<file path="src/rtl/reorder_buffer.sv">
// Circular in-order reorder buffer: allocate at tail, mark done by index, retire from head.
// Pointers carry one extra wrap bit so full and empty are distinguishable without a counter.
module reorder_buffer #(
  parameter int ROB_SIZE      = 16,
  parameter int ROB_SIZE_LOG2 = 4,
  parameter int ISSUE_PORTS   = 2,
  parameter int PREG_W        = 6
) (
  input  logic                                 clk,
  input  logic                                 rst,
  input  logic                                 alloc_valid,
  input  logic [4:0]                           alloc_ard,
  input  logic [PREG_W-1:0]                    alloc_prd,
  input  logic [PREG_W-1:0]                    alloc_old_prd,
  input  logic                                 alloc_has_dest,
  output logic                                 alloc_ready,
  output logic [ROB_SIZE_LOG2-1:0]             rob_index,
  input  logic [ISSUE_PORTS-1:0]               cmpl_valid,
  input  logic [ISSUE_PORTS*ROB_SIZE_LOG2-1:0] cmpl_index,
  output logic                                 commit_valid,
  input  logic                                 commit_ready,
  output logic [4:0]                           commit_ard,
  output logic [PREG_W-1:0]                    commit_prd,
  output logic [PREG_W-1:0]                    commit_old_prd,
  output logic                                 commit_has_dest,
  output logic [ROB_SIZE_LOG2:0]               count
);

  localparam int L = ROB_SIZE_LOG2;
  localparam logic [L:0] PTR_ONE = (L+1)'(1);

  logic [L:0]          head, tail;
  logic [ROB_SIZE-1:0] valid_q, done_q;
  logic [4:0]          ard_q     [ROB_SIZE];
  logic [PREG_W-1:0]   prd_q     [ROB_SIZE];
  logic [PREG_W-1:0]   old_prd_q [ROB_SIZE];
  logic [ROB_SIZE-1:0] has_dest_q;

  logic [L-1:0] head_idx, tail_idx;
  logic         full, alloc_fire, commit_fire;

  // Handshakes: a transfer happens on a rising edge where valid && ready are both high;
  // valid and the payload stay stable while ready is low, ready never depends on valid.
  assign head_idx    = head[L-1:0];
  assign tail_idx    = tail[L-1:0];
  assign full        = (head_idx == tail_idx) && (head[L] != tail[L]);
  assign count       = tail - head;
  assign alloc_ready = !full;
  assign rob_index   = tail_idx;
  assign alloc_fire  = alloc_valid && alloc_ready;

  assign commit_valid    = valid_q[head_idx] && done_q[head_idx];
  assign commit_ard      = ard_q[head_idx];
  assign commit_prd      = prd_q[head_idx];
  assign commit_old_prd  = old_prd_q[head_idx];
  assign commit_has_dest = has_dest_q[head_idx];
  assign commit_fire     = commit_valid && commit_ready;

  always_ff @(posedge clk) begin
    if (rst) begin
      head       <= '0;
      tail       <= '0;
      valid_q    <= '0;
      done_q     <= '0;
      has_dest_q <= '0;
      for (int i = 0; i < ROB_SIZE; i++) begin
        ard_q[i]     <= '0;
        prd_q[i]     <= '0;
        old_prd_q[i] <= '0;
      end
    end else begin
      // Completions only mark live entries; stale or early indices are dropped.
      for (int p = 0; p < ISSUE_PORTS; p++) begin
        if (cmpl_valid[p] && valid_q[cmpl_index[p*L +: L]])
          done_q[cmpl_index[p*L +: L]] <= 1'b1;
      end
      if (alloc_fire) begin
        valid_q[tail_idx]    <= 1'b1;
        done_q[tail_idx]     <= 1'b0;
        ard_q[tail_idx]      <= alloc_ard;
        prd_q[tail_idx]      <= alloc_prd;
        old_prd_q[tail_idx]  <= alloc_old_prd;
        has_dest_q[tail_idx] <= alloc_has_dest;
        tail                 <= tail + PTR_ONE;
      end
      if (commit_fire) begin
        valid_q[head_idx] <= 1'b0;
        done_q[head_idx]  <= 1'b0;
        head              <= head + PTR_ONE;
      end
    end
  end

endmodule

</file>
<file path="config.mk">
export PLATFORM = ihp-sg13g2
export DESIGN_NAME = reorder_buffer
export DESIGN_NICKNAME = d
export VERILOG_FILES = /design/src/rtl/reorder_buffer.sv
export SDC_FILE = /design/constraint.sdc
export NUM_CORES = 1
export LEC_CHECK = 0
export ABC_CLOCK_PERIOD_IN_PS = 3100
export BUFFER_PORTS_ARGS = -buffer_cell sg13g2_buf_2
export CORE_ASPECT_RATIO = 1.5
export CORE_MARGIN = 20
export CORE_UTILIZATION = 55
export CTS_CLUSTER_DIAMETER = 30
export CTS_CLUSTER_SIZE = 8
export DETAILED_ROUTE_END_ITERATION = 16
export PLACE_DENSITY_LB_ADDON = 0.3
export SYNTH_ARGS = -nofsm -noshare
export SYNTH_HDL_FRONTEND = slang
export SYNTH_SLANG_ARGS = --single-unit
</file>
<file path="constraint.sdc">
create_clock -name clk -period 3.1 [get_ports clk]
set_input_delay 0.62 -clock clk [delete_from_list [all_inputs] [get_ports clk]]
set_output_delay 0.62 -clock clk [all_outputs]
set_load 0.03 [all_outputs]
</file>
* Word level (Yosys, flattened, before mapping)
Memories as Yosys holds them, arrays and structs flattened. A register that Yosys moved wholly into a read port is not among the register bits.
Index checks and enable logic that the tools add are counted.
** Operators by class
- $add $sub $neg :: 3
- Magnitude comparators :: 8
- Eq/ne operators :: 2
- Muxes and demuxes :: 49
- Bitwise logic cells :: 8
- Reduce and logical (&&, ||, !) cells :: 14
** Operators with widths (count)
- 16-bit 2-to-1 mux :: 10
- 16-bit bitwise AND :: 3
- 16-bit OR :: 3
- 4-bit 2-to-1 mux :: 9
- 16-bit NOT :: 2
- 1-bit binary-select mux with 4-bit select :: 5
- 4-bit by 5-bit less-than comparator with 1-bit output, second input constant :: 4
- 1-bit 2-to-1 mux :: 17
- 16-bit bitwise mux :: 1
- 1-bit demux with 4-bit select :: 4
- 4-bit by 1-bit >= comparator with 1-bit output, second input constant :: 4
- 6-bit 2-to-1 mux :: 2
- 6-bit OR reduction :: 2
- 5-bit by 1-bit adder with 5-bit output, second input constant :: 2
- 1-bit logical AND :: 10
- 5-bit 2-to-1 mux :: 1
- 5-bit OR reduction :: 1
- 5-bit subtractor :: 1
- 4-bit equality test :: 1
- 1-bit logical NOT :: 1
- 1-bit != test :: 1
** Word-level totals
- Bits in registers :: 58
- RAM bits :: 272
- Input bits :: 32
- Word-level logic and storage cells :: 92
- Memories :: 3
** Memories
- old_prd_q :: words 16, width 6, read ports 1, clocked after Yosys merged registers in 1, wr ports 16, line 36 : logic [PREG_W-1:0] old_prd_q [ROB_SIZE];
- prd_q :: words 16, width 6, read ports 1, clocked after Yosys merged registers in 1, wr ports 16, line 35 : logic [PREG_W-1:0] prd_q [ROB_SIZE];
- ard_q :: words 16, width 5, read ports 1, clocked after Yosys merged registers in 1, wr ports 16, line 34 : logic [4:0] ard_q [ROB_SIZE];

* Depth between registers and ports, before layout
Gate-level depths: netlist of run 1.
- Word-level depth :: 15
- Depth in mapped cells :: 10
- Mapped depth without buffers :: 5

* Least setup slack after synthesis of run 1
OpenSTA, ideal clock, no wires.
- Path kind :: register -> output
- From :: register (tool-made name)
- To :: output port commit_ard[0]
- Arrival :: 1.159 ns
- Path slack :: 1.321 ns
- Cell stages (with the launch flop) :: 5
- Path through :: dfrbpq_1 -> buf_2 -> buf_1 -> mux4_1 -> mux4_1
** RTL lines
- end, declared :: line 22 : output logic [4:0] commit_ard,

==> impl_metrics.tcl, run 1 <==
set metrics [dict create \
    die_x_um 234 \
    finalCritPeriodShare 0.828 \
    area_delta_synth_final_pct 22.8 \
    antenna_found_initial 0 \
    drt-vias-per-instance 6.33 \
    tritoncts "built" \
    cp-endpoint "commit_old_prd[4]" \
    ys_types 37 \
    clk_latency_ns 0.31 \
    fillers 2441 \
    drt-initial-drc-count 1132 \
    worst-path-max-fanout 8 \
    final_area_sq_um 38200 \
    critPathCaptureType "output port" \
    ys_seq_area_frac 0.525 \
    drv_cap 0 \
    clockPowerShare 0.524 \
    io_pins 61 \
    ctsResizeCount 0 \
    worst-r2r-setup-slack_ns 0.95 \
    place_ws_ns 0.782 \
    syn_area_per_cell_sq_um 18.7 \
    drive_above_1_share 0.0972 \
    fin_worst_skew_ns 0.00621 \
    postCtsSetupRepairBufs 0 \
    wl_per_cell_um 32.0 \
    ys_seq_elements 334 \
    cts-root-buf "buf_16" \
    tapCellCount 0 \
    maxSlewHeadroom 0.702 \
    drc 0 \
    grt_pass1_vias 13700 \
    netlist_area_sq_um 31100 \
    rows 76 \
    final_nets 2198 \
    power_density_nw_per_um2 347 \
    n_antenna_cell 0 \
    switching_share 0.165 \
    vias 14100 \
    grt_pass1_wl_um 105000 \
    p_int_mw 11.1 \
    placed_area_sq_um 33100 \
    finalWorstSetupSlack_ns 0.532 \
    ctsHoldBuffers 0 \
    cts_max_path_buffers 3 \
    hold_path_class "flip-flop to flip-flop" \
    die_area_sq_um 77700 \
    netSwitchingPower_mw 2.19 \
    peakVddDrop_mv 5.29 \
    ys_top_cells_by_count "334 x dfrbpq_1, 305 x inv_1, 191 x o21ai_1" \
    drtAntennaViolNets 0 \
    syn_inst 1667 \
    tns_ns 0 \
    utilization 0.686 \
    worstMarginPinSlew_ns 0.748 \
    synth_top_area_share 0.525 \
    start_kind "flip-flop" \
    routabilityCongestion 0.496 \
    cts_buffers 91 \
    clk_pin_slew_worst_paths_ns 0.02 \
    stdcell_count 2222 \
    yosysWarnings 1 \
    routed_wl_um 71100 \
    portBuffers 60 \
    fmax_mhz 389 \
    dr.pass1.iters 4 \
    rsz0062_at_grt "false" \
    ys.flop_type "dfrbpq_1" \
    slew_violations 0 \
    grt_overflow_total 0 \
    setup.worst_path.class "flip-flop to output port" \
    combPwrFrac 0.030 \
    routed-wl-metal4_um 5660 \
    clock-sinks 334 \
    grt_max_degree 17 \
    netlist_top_cells_area "dfrbpq_1 53%, mux4_1 12%, o21ai_1 5.6%, inv_1 5.3%, a22oi_1 4.6%" \
    wl_metal3_um 27800 \
    hpwl_um 51300 \
    worst_ep_required_time_ns 2.48 \
    rr_endpoint "ard_q[8][3]$_SDFFCE_PN0P_" \
    htree_levels 4 \
    reg2reg_depth 8 \
    fp.dieH_um 331 \
    violations "fanout limit" \
    status "complete, but fails checks" \
    synth.most_common_cell "dfrbpq_1" \
    critPathArrivalTime_ns 1.95 \
    synth_top_area_cell "dfrbpq_1" \
    drv_fanout 1 \
    setup_viol 0 \
    core_region_area_sq_um 55700 \
    leakage_nw 1370 \
    hold_viol 0 \
    seqPwrFrac 0.446 \
    timing.rr.start "tail[0]$_SDFFE_PP0P_" \
    min_period_ns 2.57 \
    start_util 0.559 \
    grt_use_total 0.120 \
    place_inst 2073 \
    metal2_length_um 37600 \
]
[metrics by stage]
stage	hold WS (ns)	total power, mW
after CTS	0.297	13.3
after global placement	0.286	6.34
after floorplan	0.274	6.25
final	0.296	13.3
after global routing	0.311	13.5
after detailed placement	0.290	6.34
[cell usage in the layout (no fill, tap or decap), types with 2 or more instances in the layout]
cell type    n
nor2b_2      2
nand3_1     15
and2_1      25
buf_1      158
nand4_1      8
and3_1       7
nor2b_1     18
mux4_1      96
a22oi_1    132
xor2_1       2
a21o_1       7
nand2b_1    16
mux2_1       2
tiehi      334
a21oi_1     50
buf_8        6
inv_1      322
dfrbpq_1   334
or2_1        8
buf_16     104
nor3_1      20
a21o_2       2
nor4_1       4
nor2_1      38
xnor2_1     12
inv_4       11
nand3b_1    10
buf_2       76
nand2_1    183
o21ai_1    191
a221oi_1    11
a21oi_2      2
inv_2       11
[logic make-up after synthesis]
group,share of synthesized area
and+or+nand+nor,0.0956
buffers and inverters,0.127
xor gates and xnor gates,0.00653
AOI/OAI and AO/OA,0.126
muxes,0.119
other,0.000233
DFF,0.525
[per-layer routing]
layer   GRT usage  vias to the layer above  share of wire
Metal2      0.320                     6649           0.53
Metal4    0.00915                        8          0.080
Metal5          0                        -        0.00084
Metal1          -                     6694              -
Metal3      0.166                      723           0.39
[registers in the layout, indices dropped and copies added, names as in the netlist, named ones only]
register    cells
valid_q        16
prd_q          96
tail            5
head            5
has_dest_q     16
done_q         16
old_prd_q      96
ard_q          80
[worst max-delay path, stage by stage (launching register included)]
cell and delay, ns:
dfrbpq_1 0.33, buf_2 0.26, buf_1 0.33, mux4_1 0.36
mux4_1 0.22, buf_2 0.12
[power by group through the flow]
stage	logic, mW	clock network (mW)	registers (mW)
after floorplan	0.299	0	5.96
after global placement	0.375	0	5.96
after detailed placement	0.379	0	5.96
after CTS	0.384	6.95	5.92
after global routing	0.433	7.15	5.92
final	0.398	6.95	5.92
[how the worst min path moves through the flow]
stage                          startpoint                          to  cells after the start
6_report        ard_q[4][1]$_SDFFCE_PN0P_   ard_q[4][1]$_SDFFCE_PN0P_                      2
4_1_cts        has_dest_q[9]$_SDFFE_PP0P_  has_dest_q[9]$_SDFFE_PP0P_                      2
2_1_floorplan        done_q[5]$_SDFF_PP0_        done_q[5]$_SDFF_PP0_                      2
3_3_place_gp   ard_q[14][0]$_SDFFCE_PN0P_  ard_q[14][0]$_SDFFCE_PN0P_                      2
3_5_place_dp    ard_q[4][1]$_SDFFCE_PN0P_   ard_q[4][1]$_SDFFCE_PN0P_                      2
5_1_grt         ard_q[4][1]$_SDFFCE_PN0P_   ard_q[4][1]$_SDFFCE_PN0P_                      2
[area by class of cell]
cell class,count,area (sq um),share of cell area
Sequential cell,334,16400,0.428
Multi-Input combinational cell,866,10800,0.283
Clock buffer,110,4860,0.127
Tie cell,334,2420,0.0634
Timing Repair Buffer,234,1840,0.0480
Inverter,305,1660,0.0434
Clock inverter,39,292,0.00764
Power figures use the tool's default switching activity.
==> run 2, diff against run 1 <==
- ABC_CLOCK_PERIOD_IN_PS: 3100 -> 2230
- clock period: 3.1 -> 2.23 ns (I/O delays scaled with it)
==> run 2 against run 1 <==
The flow still finishes with violations (fanout limit). Flip-flop and latch count unchanged. Register-to-register slack worse by 0.79 ns. Sequential power up 39%. Total power up 39%. Wire length down 2.5%. Worst hold slack worse by 0.00070 ns. Combinational power up 42%. Largest cell class unchanged.
==> impl_metrics.tcl, run 2 (synthesis gave the netlist of run 1 again) <==
set metrics [dict create \
    status "complete, but fails checks" \
    violations "fanout limit" \
    tritoncts "built" \
    portBuffers 60 \
    drt-initial-drc-count 975 \
    tapCellCount 0 \
    htree_levels 4 \
    maxSlewHeadroom 0.697 \
    final_common_cell "tiehi" \
    hold_viol 0 \
    seqPwrFrac 0.445 \
    clock-sinks 334 \
    crit_family "buffers and inverters" \
    fp.dieH_um 331 \
    vias 13800 \
    stdcell_count 2232 \
    netSwitchingPower_mw 2.98 \
    cp-endpoint "commit_prd[3]" \
    clk_latency_ns 0.32 \
    core_region_area_sq_um 55700 \
    ctsHoldBuffers 0 \
    slew_violations 0 \
    fillers 2390 \
    rows 76 \
    final_cell_mix "334 x tiehi, 333 x dfrbpq_1, 317 x inv_1" \
    fmax_mhz 476 \
    path_cells "buf_2 -> buf_2 -> mux4_1 -> mux4_1 -> buf_2" \
    combPwrFrac 0.031 \
    worstMarginPinSlew_ns 0.760 \
    finalCritPeriodShare 0.943 \
    switching_share 0.161 \
    reg_top3 "old_prd_q: 96 flops, prd_q: 96 flops, ard_q: 80 flops" \
    die_area_sq_um 77700 \
    grt_pass1_vias 13600 \
    rr_endpoint "prd_q[8][5]$_SDFFCE_PN0P_" \
    min_period_ns 2.10 \
    hold_path_class "flip-flop to flip-flop" \
    power_density_nw_per_um2 480 \
    n_antenna_cell 0 \
    start_kind "flip-flop" \
    critical_path_cell_count 5 \
    start_util 0.559 \
    worst_ep_required_time_ns 1.78 \
    die_x_um 234 \
    peakVddDrop_mv 8.74 \
    critPathBufInv 3 \
    area_delta_synth_final_pct 23.6 \
    fin_worst_skew_ns 0.0103 \
    reg2reg_depth 8 \
    drtAntennaViolNets 0 \
    rsz0062_at_grt "false" \
    critPathArrivalTime_ns 1.66 \
    setup.worst_path.class "flip-flop to output port" \
    grt_overflow_total 0 \
    drt-vias-per-instance 6.20 \
    routed_wl_um 69300 \
    grt_use_total 0.116 \
    io_pins 61 \
    final_area_sq_um 38500 \
    antenna_found_initial 0 \
    drv_fanout 1 \
    critPathCaptureType "output port" \
    drc 0 \
    grt_max_degree 17 \
    final_nets 2211 \
    grt_pass1_wl_um 103000 \
    timing.rr.start "head[3]$_SDFFE_PP0P_" \
    place_inst 2091 \
    critPathMaxStageDelay_ns 0.30 \
    worst-path-max-fanout 8 \
    clk_pin_slew_worst_paths_ns 0.02 \
    drv_cap 0 \
    utilization 0.691 \
    p_int_mw 15.5 \
    routabilityCongestion 0.521 \
    dr.pass1.iters 5 \
    cts_max_path_buffers 3 \
    clockPowerShare 0.524 \
    worst-r2r-setup-slack_ns 0.16 \
    crit_top_cell "buf_2" \
    cts_buffers 86 \
    cp_slowest_cell "mux4_1" \
    hpwl_um 50400 \
    cts-root-buf "buf_16" \
    wl_per_cell_um 31.1 \
    drive_above_1_share 0.111 \
    setup_viol 0 \
    leakage_nw 1370 \
    placed_area_sq_um 33300 \
    tns_ns 0 \
]
==> run 2: area by class of cell <==
class                           instances  area [sq um]  share of cell area
Clock buffer                          115          4960               0.129
Timing Repair Buffer                  252          2100              0.0546
Tie cell                              334          2420              0.0630
Sequential cell                       334         16400               0.425
Inverter                              305          1660              0.0431
Multi-Input combinational cell        866         10800               0.281
Clock inverter                         26           185             0.00481
==> run 2: worst min-delay path by stage <==
stage	start	endpoint	slack [ns]	depth (start not counted)
floorplan	done_q[5]$_SDFF_PP0_	done_q[5]$_SDFF_PP0_	0.27	2
global placement	ard_q[9][0]$_SDFFCE_PN0P_	ard_q[9][0]$_SDFFCE_PN0P_	0.29	2
detailed placement	prd_q[1][0]$_SDFFCE_PN0P_	prd_q[1][0]$_SDFFCE_PN0P_	0.29	2
CTS	alloc_prd[4]	prd_q[4][4]$_SDFFCE_PN0P_	0.24	3
global route	alloc_ard[3]	ard_q[9][3]$_SDFFCE_PN0P_	0.26	3
finish	ard_q[14][3]$_SDFFCE_PN0P_	ard_q[14][3]$_SDFFCE_PN0P_	0.30	2
==> run 2: routing by layer <==
metal	GRT usage	routed length (um)	vias up
Metal5	0	45	-
Metal4	0.0115	5490	9
Metal3	0.162	26900	675
Metal2	0.309	36900	6457
Metal1	-	-	6700
==> run 2: timing repair <==
| action | CTS | global route |
|---|---|---|
| endpoints found under the setup margin | 1 | 6 |
| setup buffers | 0 | 0 |
| resized for setup | 1 | 3 |
==> run 2: worst register-to-register path, stage by stage (launching register included) <==
cell and delay (ns):
dfrbpq_1 0.28, nor2b_1 0.14, nor4_2 0.48, buf_8 0.20
buf_1 0.12, a21oi_1 0.29, buf_2 0.25, a22oi_1 0.14
inv_1 0.04
==> run 2: power groups by stage <==
stage	clock network, mW	logic, mW	registers [mW]
final	9.68	0.565	8.23
after global routing	9.92	0.614	8.23
after CTS	9.67	0.547	8.23
after detailed placement	0	0.540	8.29
after global placement	0	0.534	8.29
after floorplan	0	0.416	8.28
==> run 2: through the flow <==
stage / hold WS, ns / power (mW) / worst slack (ns)
finish: 0.296 / 18.5 / 0.127
global route: 0.262 / 18.8 / 0.00553
CTS: 0.240 / 18.4 / 0.000973
detailed placement: 0.289 / 8.83 / 0.202
global placement: 0.287 / 8.82 / 0.220
floorplan: 0.274 / 8.69 / 0.625
